File: config.mk
export PLATFORM = asap7
export DESIGN_NAME = if_id_stage
export DESIGN_NICKNAME = d
export VERILOG_FILES = /design/src/rtl/if_id_stage.sv
export SDC_FILE = /design/constraint.sdc
export NUM_CORES = 1
export LEC_CHECK = 0
export BUFFER_PORTS_ARGS = -buffer_cell BUFx2_ASAP7_75t_R
export CAP_MARGIN = 30
export CORE_MARGIN = 2
export CORE_UTILIZATION = 59
export CORNER = BC
export DETAILED_ROUTE_END_ITERATION = 7
export PLACE_DENSITY = 0.87
export SLEW_MARGIN = 10
export SYNTH_ARGS = -nofsm -noshare
export SYNTH_HDL_FRONTEND = slang
export SYNTH_SLANG_ARGS = --single-unit
File: constraint.sdc
# times in ps, capacitances in fF
create_clock -name clk -period 450 [get_ports clk]
set_input_delay 90 -clock clk [delete_from_list [all_inputs] [get_ports clk]]
set_output_delay 90 -clock clk [all_outputs]
set_load 10 [all_outputs]
File: src/rtl/if_id_stage.sv
// IF/ID pipeline stage: two-entry skid buffer between fetch and decode with
// valid/ready handshakes on both sides and MIPS field slicing of the held word.
module if_id_stage #(
    parameter int unsigned bus_instr = 32,
    parameter int unsigned bus_pc    = 32,
    parameter int unsigned bus_imm   = 16
) (
    input  logic                 clk,
    input  logic                 reset,
    input  logic                 flush,
    input  logic                 in_valid,
    output logic                 in_ready,
    input  logic [bus_instr-1:0] in_instr,
    input  logic [bus_pc-1:0]    in_pc4,
    output logic                 out_valid,
    input  logic                 out_ready,
    output logic [bus_instr-1:0] out_instr,
    output logic [bus_pc-1:0]    out_pc4,
    output logic [5:0]           opcode,
    output logic [4:0]           rs,
    output logic [4:0]           rt,
    output logic [4:0]           rd,
    output logic [4:0]           shamt,
    output logic [5:0]           funct,
    output logic [bus_imm-1:0]   inmediato
);

    typedef enum logic [1:0] {
        EMPTY = 2'd0,
        ONE   = 2'd1,
        TWO   = 2'd2
    } state_t;

    typedef struct packed {
        logic [bus_instr-1:0] instr;
        logic [bus_pc-1:0]    pc4;
    } word_t;

    state_t state_q, state_d;
    word_t  main_q, main_d;
    word_t  skid_q, skid_d;
    word_t  in_word;
    logic   acc;
    logic   take;

    assign in_word   = '{instr: in_instr, pc4: in_pc4};
    assign in_ready  = (state_q != TWO) && !reset;
    assign out_valid = (state_q != EMPTY);
    assign acc       = in_valid && in_ready;
    assign take      = out_valid && out_ready;

    // State and storage registers; contents are dropped on reset.
    always_ff @(posedge clk) begin
        if (reset) begin
            state_q <= EMPTY;
            main_q  <= '0;
            skid_q  <= '0;
        end else begin
            state_q <= state_d;
            main_q  <= main_d;
            skid_q  <= skid_d;
        end
    end

    // Next-state and storage update; flush clears both entries to NOP.
    always_comb begin
        state_d = state_q;
        main_d  = main_q;
        skid_d  = skid_q;
        if (flush) begin
            state_d = EMPTY;
            main_d  = '0;
            skid_d  = '0;
        end else begin
            unique case (state_q)
                EMPTY: begin
                    if (acc) begin
                        state_d = ONE;
                        main_d  = in_word;
                    end
                end
                ONE: begin
                    if (acc && take) begin
                        main_d = in_word;
                    end else if (acc) begin
                        state_d = TWO;
                        skid_d  = in_word;
                    end else if (take) begin
                        state_d = EMPTY;
                    end
                end
                TWO: begin
                    if (take) begin
                        state_d = ONE;
                        main_d  = skid_q;
                    end
                end
                default: state_d = EMPTY;
            endcase
        end
    end

    assign out_instr = main_q.instr;
    assign out_pc4   = main_q.pc4;
    assign opcode    = main_q.instr[31:26];
    assign rs        = main_q.instr[25:21];
    assign rt        = main_q.instr[20:16];
    assign rd        = main_q.instr[15:11];
    assign shamt     = main_q.instr[10:6];
    assign funct     = main_q.instr[5:0];
    assign inmediato = main_q.instr[bus_imm-1:0];

endmodule

Yosys cells after proc, flatten, opt, wreduce, memory -nomap -nowiden
Cells that the tools add are included.

word-level totals
  flip-flop bits (word level) = 130
  input port bits = 69
  output and inout port bits = 114
  logic and storage cells = 36

cells by class
  equality and inequality tests = 8
  muxes and demuxes = 10
  bitwise operators = 1
  reduce and logical (&&, ||, !) cells = 12

operator list
  kind                  number
  $mux W64              3
  $pmux W64 S3          1
  $mux W2               5
  $ne A2 B2 Y1 const B  5
  $reduce_and A4 Y1     2
  $pmux W2 S3           1
  $logic_and A1 B1 Y1   4
  $ne A3 B3 Y1 const B  1
  $reduce_and A3 Y1     1
  $reduce_bool A3 Y1    1
  $eq A2 B1 Y1 const B  1
  $eq A2 B2 Y1 const B  1
  $logic_not A2 Y1      1
  $reduce_bool A2 Y1    1
  $reduce_or A2 Y1      1
  $logic_not A1 Y1      1
  $not A1 Y1            1

Logic depth before layout (Yosys ltp)
Gate-level depths: netlist of the first run.

  depth in word-level cells = 6
  depth in mapped cells = 7

Worst setup path before layout of the first run
OpenSTA, ideal clock, no wires.

  path kind = input to register
  start point = input port in_valid
  end point = register main_q, in the netlist out_instr[10]
  setup time = 15.0 ps
  data arrival time = 199.5 ps
  path slack = 235.5 ps
  stages = 6
  buffers on the path = 2
  path through = NAND2x2 OR3x1 BUFx3 NAND3x2 BUFx6f AO21x2

between the ends
  longest elaborated chain between the ends = 4
  elaborated cells between the ends (all ways) = 5

ends and longest elaborated chain
  what                                    line  text
  start, declared                         11    input logic in_valid,
  $logic_and A1 B1 Y1 (*)                 49    assign acc = in_valid && in_ready;
  $logic_and A1 B1 Y1                     83    if (acc && take) begin
  $ne A2 B2 Y1 (no source line)           n/a
  $reduce_and A4 Y1 (no source line) (*)  n/a
  end signal, assigned                    60    main_q <= main_d;
  end, declared                           40    word_t main_q, main_d;

Every way passes the cells marked *; elsewhere a longest branch is shown, timed or not.
A chain may end at the register's enable or synchronous reset.

Final worst setup path of the first run
  start point = register state_q[1]
  end point = output port in_ready

between the ends
  longest elaborated chain between the ends = 2

ends and longest elaborated chain
  what                    line  text
  start, declared         39    state_t state_q, state_d;
  start signal, assigned  59    state_q <= state_d;
  $ne A2 B2 Y1            47    assign in_ready = (state_q != TWO) && !reset;
  $logic_and A1 B1 Y1     47
  end, declared           12    output logic in_ready,

No other way between the ends.

==> results of run 1 <==
==> logic make-up (layout without fill, tap and decap cells) <==
logic type	count (synthesis)	count (layout)	share of synthesized area, %
DFF	130	130	39.2
buffers and inverters	263	356	17.4
AOI/OAI and AO/OA	261	261	28.5
and+or+nand+nor	141	141	15.0
==> registers in the layout, indices dropped and copies added (netlist names) <==
signal     count
state_q        2
out_instr     32
skid_q        64
out_pc4       32
==> worst max-delay path, cell delays in order, from the launching register on <==
cell and delay [ps]:
DFFHQNx1 54, INVx2 45, AOI21x1 18, BUFx2 29
==> cells in the final DEF, fill, tap and decap left out <==
| cell type | instances |
|---|---|
| OAI21x1 | 2 |
| AOI21x1 | 1 |
| DFFHQNx1 | 129 |
| BUFx4 | 1 |
| AO21x2 | 60 |
| OA211x2 | 128 |
| INVx2 | 2 |
| OR3x1 | 3 |
| BUFx12 | 4 |
| OA21x2 | 1 |
| NAND2x1 | 66 |
| BUFx10 | 16 |
| NOR2x2 | 1 |
| BUFx24 | 3 |
| BUFx6f | 3 |
| BUFx2 | 184 |
| BUFx3 | 7 |
| AND2x2 | 2 |
| OR4x2 | 1 |
| INVx3 | 3 |
| BUFx4f | 3 |
| BUFx16f | 1 |
| AND5x1 | 64 |
| OR3x2 | 1 |
| AO21x1 | 69 |
| INVx1 | 129 |
| NAND2x2 | 2 |
| DFFHQNx2 | 1 |
| NAND3x2 | 1 |
==> how the worst max path moves through the flow <==
stage	from	to	slack, ps	cells past startpoint
final	state_q[1]	in_ready	150	3
after global routing	state_q[1]	in_ready	140	3
after CTS	state_q[1]	in_ready	144	3
after detailed placement	reset	out_pc4[8]	167	5
after global placement	in_valid	skid_q[7]	170	6
after floorplan	in_valid	out_instr[10]	236	6
==> routing by layer <==
metal	up-vias	global-route usage [%]	part of all wire (%)
M5	0	4.33	7.0
M4	134	4.62	14
M7	-	0	0
M3	645	16.5	44
M6	0	0	0
M2	3908	20.1	35
M1	2880	-	-
==> metrics by stage <==
| stage | hold slack, ps | utilization (%) | power (mW) | instances | cell area [µm²] |
|---|---|---|---|---|---|
| floorplan | 55.4 | - | 0.588 | 795 | 96.7 |
| detailed placement | 56.1 | 65.0 | 0.612 | 947 | 103 |
| global placement | 56.2 | 65.0 | 0.612 | 947 | 103 |
| global route | 46.3 | 69.2 | 1.19 | 980 | 109 |
| finish | 49.9 | 69.2 | 1.16 | 980 | 109 |
| CTS | 48.0 | 69.0 | 1.17 | 979 | 109 |
==> power groups by stage <==
stage	Clock, mW	Sequential (mW)	Combinational (mW)
3_5_place_dp	0	0.466	0.147
5_1_grt	0.581	0.453	0.152
6_report	0.563	0.453	0.147
3_3_place_gp	0	0.466	0.146
4_1_cts	0.566	0.453	0.147
2_1_floorplan	0	0.465	0.124
==> cells in the mapped netlist <==
cell	count
INVx1	129
OR3x1	3
OR3x2	1
OR4x1	1
AND5x1	64
BUFx6f	13
OA211x2	128
NAND3x2	1
NOR2x1	1
INVx2	2
BUFx4f	7
BUFx2	102
AO21x2	60
DFFHQNx1	130
NAND2x1	67
OA21x2	1
AND2x2	2
BUFx3	10
OAI21x1	2
AO21x1	69
NAND2x2	1
AOI21x1	1
==> area by class of cell <==
type	count	area (µm²)
Tap cell	92	2.68
Clock buffer	29	6.11
Sequential cell	130	37.9
Inverter	131	5.76
Clock inverter	3	0.219
Fill cell	804	48.8
Timing Repair Buffer	193	14.6
Multi-Input combinational cell	402	42.2
==> qor.yml, run 1 <==
hold_depth: 2
vias_per_cell: 7.72
area_growth_pct: 13.2
vdd_ir_drop_max_v: 0.00316
p_int_mw: 0.883
startpoint_type: "flop"
ff2ff_path_depth: 5
grtUsageTotal_pct: 9.24
clockPowerShare_pct: 48.4
root_buffer: "BUFx4"
cp_max_fo: 35
drtIter0Drc: 359
p_per_area_nw_per_um2: 10600
yosys_register_bits: 130
gr-total-overflow: 0
rsz0062_at_grt: "false"
drc_errors: 0
postCtsSetupBuffers: 0
place_congestion: 0.556
rows: 46
worst_slew_pin_slew_ps: 195
fp.dieArea_um2: 282
nNetsFinal: 944
cts_tree: "done"
arrival_ps: 210
r2r_start: "state_q[1]"
slew_headroom_pct: 39.1
setup_viol: 0
seqPwrFrac_pct: 38.9
cp_data_required_time_ps: 360
place_ws_ps: 167
final-max-slew-violation-count: 0
rrSetupSlack_ps: 184
clock_path_buffers: 2
fmax_mhz: 3330
synth_top_area_share_pct: 39.2
fp.coreArea_um2: 158
yosys_warnings: 1
synthCells: 795
insertedDiodeCount: 0
m3_wirelength_um: 987
syn_area_um2: 96.7
p_leak_nw: 72.8
tns_ps: 0
hold_start: "in_pc4[15]"
wirelength_um: 2220
hpwl_um: 1410
switchingPower_mw: 0.279
cts_repair_resize_count: 0
start_util_pct: 61.1
vias: 7567
numCtsBuffers: 17
cts.clk_slew.worst_paths_ps: 11
hold_end: "skid_q[15]"
drive_gt1_share_pct: 47.9
grt_pass1_wl_um: 3450
grt_pass1_vias: 6568
setup_slack_ps: 150
combinationalPowerShare_pct: 12.6
hold_viol_final: 0
clock_skew_ps: 3.13
drtAntennaViolNets: 0
min_path_type: "in2reg"
cp-end-kind: "output port"
ctsHoldBuffers: 0
fp.dieH_um: 16.8
worstSetupPathType: "reg2out"
netlist.top_cell.by_area: "DFFHQNx1"
timing.final.crit_period_ps: 300
ios: 183
wl_m2_um: 768
firstDrtPassIters: 4
syn_area_per_cell_um2: 0.122
ys_top_cells_by_area: "DFFHQNx1 (39%), OA211x2 (15%), AND5x1 (7.7%)"
dr_wl_m4_um: 312
syn_nets: 864
grt_max_degree: 130
clock_sinks: 130
p_sw_share_pct: 24.0
fin_crit_sh_pct: 66.7
synth_seq_area_share_pct: 39.2
die_w_um: 16.8
maxCapViolCount: 0
wire_per_inst_um: 2.27
clk_latency_ps: 61
worstReg2RegEnd: "out_pc4[24]"
htreeDepth: 4
synth.distinct_cells: 22
status: "complete, no violations"
numPortBuffers: 182
Power figures use the tool's default switching activity.
==> run 2, diff against run 1 <==
--- a/config.mk
+++ b/config.mk
@@ -8,10 +8,10 @@
 export BUFFER_PORTS_ARGS = -buffer_cell BUFx2_ASAP7_75t_R
 export CAP_MARGIN = 30
 export CORE_MARGIN = 2
-export CORE_UTILIZATION = 59
+export CORE_UTILIZATION = 55
 export CORNER = BC
 export DETAILED_ROUTE_END_ITERATION = 7
-export PLACE_DENSITY = 0.87
+export PLACE_DENSITY = 0.82
 export SLEW_MARGIN = 10
 export SYNTH_ARGS = -nofsm -noshare
 export SYNTH_HDL_FRONTEND = slang
==> constraint.sdc (replaced) <==
# times in ps, capacitances in fF
create_clock -name clk -period 280 [get_ports clk]
set_input_delay 56 -clock clk [delete_from_list [all_inputs] [get_ports clk]]
set_output_delay 56 -clock clk [all_outputs]
set_load 10 [all_outputs]
==> qor.yml, run 2 (synthesis gave the netlist of run 1 again) <==
cts.clk_slew.worst_paths_ps: 11
p_leak_nw: 72.2
numPortBuffers: 182
grt_max_degree: 99
drtAntennaViolNets: 0
wirelength_um: 2240
cts_tree: "done"
cp_max_fo: 34
multi_input_area_um2: 42.2
nNetsFinal: 949
wl_m2_um: 815
hold_depth: 2
fill_cells: 891
ff2ff_path_depth: 5
postCtsSetupBuffers: 0
vias_per_cell: 7.67
cp_data_required_time_ps: 224
cp-end-kind: "output port"
hpwl_um: 1470
drc_errors: 0
final_cell_mix: "BUFx2 (185), INVx1 (129), DFFHQNx1 (129), OA211x2 (128), AO21x1 (69)"
clock_skew_ps: 3.46
grt_pass1_vias: 6675
seq_area_um2: 37.9
arrival_ps: 197
firstDrtPassIters: 5
startpoint_type: "flop"
drive_gt1_share_pct: 48.2
vias: 7588
worstSetupPathType: "reg2out"
wire_per_inst_um: 2.26
final-max-slew-violation-count: 0
combinationalPowerShare_pct: 13.7
start_util_pct: 56.6
place_congestion: 0.557
rows: 48
slowest_delay_ps: 48
rsz0062_at_grt: "false"
regMostFlops: "skid_q"
fp.coreArea_um2: 171
dr_wl_m4_um: 291
final_common_cell: "BUFx2"
place_ws_ps: 47.5
setup_viol: 0
hold_viol_final: 0
slowest_stage: "DFFHQNx2"
grtUsageTotal_pct: 8.74
status: "complete, no violations"
cts_repair_resize_count: 0
root_buffer: "BUFx4"
fin_crit_sh_pct: 90.3
die_w_um: 17.3
slew_headroom_pct: 49.5
rrSetupSlack_ps: 46
setup_slack_ps: 27.1
largest_reg_flops: 64
area_growth_pct: 13.0
clock_sinks: 130
tns_ps: 0
ios: 183
fin_util_pct: 64.0
clk_latency_ps: 61
maxCapViolCount: 0
p_sw_share_pct: 25.6
numCtsBuffers: 17
ctsHoldBuffers: 0
fp.dieH_um: 17.3
grt_pass1_wl_um: 3460
worst_slew_pin_slew_ps: 162
fp.dieArea_um2: 298
vdd_ir_drop_max_v: 0.00533
timing.final.crit_period_ps: 253
fmax_mhz: 3950
insertedDiodeCount: 0
p_per_area_nw_per_um2: 16200
drtIter0Drc: 257
clockPowerShare_pct: 45.1
r2r_start: "state_q[1]"
min_path_type: "in2reg"
switchingPower_mw: 0.451
m3_wirelength_um: 985
seqPwrFrac_pct: 41.2
gr-total-overflow: 0
worstReg2RegEnd: "skid_q[2]"
crit_chain: "BUFx3 -> NAND2x1 -> BUFx2"
p_int_mw: 1.31
hold_end: "skid_q[0]"
htreeDepth: 4
hold_start: "in_pc4[0]"
clock_path_buffers: 2
run 2: routing by layer:
metal	part of all wire, %	up-vias	track usage (%)
M4	13	141	3.99
M7	0	-	0
M5	6.4	0	3.86
M3	44	631	16.0
M2	36	3926	19.1
M1	-	2890	-
M6	0	0	0
run 2: worst max path at each step:
stage,startpoint,endpoint,slack [ps]
2_1_floorplan,state_q[1],out_instr[13],96
3_3_place_gp,out_ready,out_pc4[0],49
3_5_place_dp,out_ready,out_pc4[0],47
4_1_cts,state_q[0],out_valid,26
5_1_grt,state_q[0],out_valid,19
6_report,state_q[0],out_valid,27
run 2: cell type report:
cell class | instances | area share [%]
inverter | 131 | 5.27
clock inverter | 6 | 0.400
tap | 96 | 2.56
sequential | 130 | 34.7
multi-input combinational | 402 | 38.6
timing repair buffer | 198 | 13.9
clock buffer | 26 | 4.62
run 2: worst max-delay path: cells and delay by family, from the launching register on:
family | cells | cell delay, ps
buf+inv | 2 | 65
flops | 1 | 48
simple gates | 1 | 19
run 2: power by group through the flow:
| stage | combinational, mW | sequential [mW] | clock (mW) |
|---|---|---|---|
| 4_1_cts | 0.241 | 0.727 | 0.799 |
| 5_1_grt | 0.249 | 0.726 | 0.823 |
| 6_report | 0.242 | 0.727 | 0.797 |
| 3_5_place_dp | 0.240 | 0.748 | 0 |
| 3_3_place_gp | 0.239 | 0.747 | 0 |
| 2_1_floorplan | 0.198 | 0.747 | 0 |
run 2: metrics by stage:
step	cells	power [mW]	hold slack, ps	instance area [µm²]
finish	989	1.76	16.3	109
floorplan	795	0.945	55.4	96.7
global placement	957	0.987	56.2	104
detailed placement	957	0.987	56.1	104
CTS	989	1.77	14.3	109
global route	989	1.80	12.5	109
==> run 3, diff against run 2 <==
--- a/config.mk
+++ b/config.mk
@@ -11,6 +11,7 @@
 export CORE_UTILIZATION = 55
 export CORNER = BC
 export DETAILED_ROUTE_END_ITERATION = 7
+export GPL_TIMING_DRIVEN = 0
 export PLACE_DENSITY = 0.82
 export SLEW_MARGIN = 10
 export SYNTH_ARGS = -nofsm -noshare
==> qor.yml, run 3 (synthesis gave the netlist of run 1 again) <==
wire_per_inst_um: 2.16
final-max-slew-violation-count: 0
fp.dieH_um: 17.3
setup_viol: 0
numCtsBuffers: 17
maxCapViolCount: 0
hpwl_um: 1820
timing.final.crit_period_ps: 253
clk_latency_ps: 62
fp.dieArea_um2: 298
clock_skew_ps: 3.78
slew_headroom_pct: 81.7
drtAntennaViolNets: 0
largest_reg_flops: 64
wl_m2_um: 891
cts.clk_slew.worst_paths_ps: 12
dp.cells: 1073
worstSetupPathType: "reg2out"
dr_wl_m4_um: 308
firstDrtPassIters: 4
p_sw_share_pct: 24.5
fmax_mhz: 3960
final_common_cell: "BUFx2"
p_int_mw: 1.41
fill_cells: 908
clockPowerShare_pct: 46.9
multi_input_area_um2: 42.0
cp_data_required_time_ps: 224
fp.coreArea_um2: 171
regMostFlops: "skid_q"
switchingPower_mw: 0.457
vias_per_cell: 7.17
fin_crit_sh_pct: 90.3
p_leak_nw: 82.4
fin_total_pwr_mw: 1.87
hold_viol_final: 0
grt_pass1_wl_um: 3700
status: "complete, no violations"
min_path_type: "in2reg"
ios: 183
p_per_area_nw_per_um2: 15700
startpoint_type: "flop"
cp_max_fo: 10
nNetsFinal: 1065
clock_path_buffers: 2
r2r_start: "state_q[1]"
insertedDiodeCount: 0
ctsHoldBuffers: 0
clock_sinks: 130
grt_max_degree: 17
start_util_pct: 56.6
cp-end-kind: "output port"
seqPwrFrac_pct: 38.9
numPortBuffers: 182
drive_gt1_share_pct: 53.7
cts_tree: "done"
die_w_um: 17.3
combinationalPowerShare_pct: 14.2
postCtsSetupBuffers: 0
seq_area_um2: 37.9
vias: 7926
grt_pass1_vias: 7203
rsz0062_at_grt: "false"
tns_ps: 0
area_growth_pct: 22.9
arrival_ps: 197
grtUsageTotal_pct: 9.52
drc_errors: 0
m3_wirelength_um: 1030
stdcell_count: 1105
cp-startpoint: "state_q[1]"
cp_common_cell: "BUFx2"
root_buffer: "BUFx4"
rows: 48
wirelength_um: 2390
final_cell_mix: "BUFx2 (284), DFFHQNx1 (130), INVx1 (129), OA211x2 (128), AO21x1 (69)"
vdd_ir_drop_max_v: 0.00529
cts_repair_resize_count: 0
crit_chain: "INVx2 -> BUFx2 -> AOI21x1 -> BUFx2"
place_congestion: 0.568
slowest_delay_ps: 54
hold_start: "in_pc4[17]"
gr-total-overflow: 0
htreeDepth: 4
worst_slew_pin_slew_ps: 58.5
drtIter0Drc: 162
slowest_stage: "DFFHQNx1"
[run 3: critical path: cells and delay by family, from the launching register on]
kind	cells	cell delay [ps]
DFF	1	54
buffers and inverters	3	68
AOI/OAI and AO/OA	1	11
[run 3: area by class of cell]
class,count,share of cell area [%]
clock inverter,3,0.184
timing repair buffer,182,11.2
inverter,131,4.84
sequential,130,31.9
multi-input combinational,402,35.4
buffer,132,9.27
clock buffer,29,4.94
tap,96,2.35
[run 3: routing by layer]
layer	share of wire (%)	global-route usage (%)	up-vias
M1	-	-	3122
M2	37	20.7	4090
M3	43	17.3	583
M4	13	4.52	127
M5	6.6	4.39	2
M6	0	0	2
M7	0	0	-
[run 3: path summary, 6_finish.rpt]
path	endpoint	slack, ps	depth (start not counted)
hold / removal	skid_q[17]	15	2
setup / recovery	in_ready	27	4
setup reg to reg	out_pc4[1]	81	6
hold reg to reg	skid_q[17]	57	2
[run 3: power groups by stage]
stage                     sequential [mW]  clock [mW]  combinational (mW)
after floorplan                     0.747           0               0.198
after global placement              0.747           0               0.264
after detailed placement            0.747           0               0.265
after CTS                           0.726       0.879               0.266
after global routing                0.726       0.904               0.274
final                               0.726       0.875               0.265
[run 3: metrics by stage]
step / setup WS [ps] / hold slack [ps] / util (%) / area, µm²
global route: 18.6 / 11.9 / 69.6 / 119
CTS: 25.3 / 13.6 / 69.6 / 119
finish: 27.2 / 15.2 / 69.6 / 119
floorplan: 96.5 / 55.4 / - / 96.7
global placement: 60.9 / 56.2 / 66.1 / 113
detailed placement: 60.8 / 56.1 / 66.1 / 113
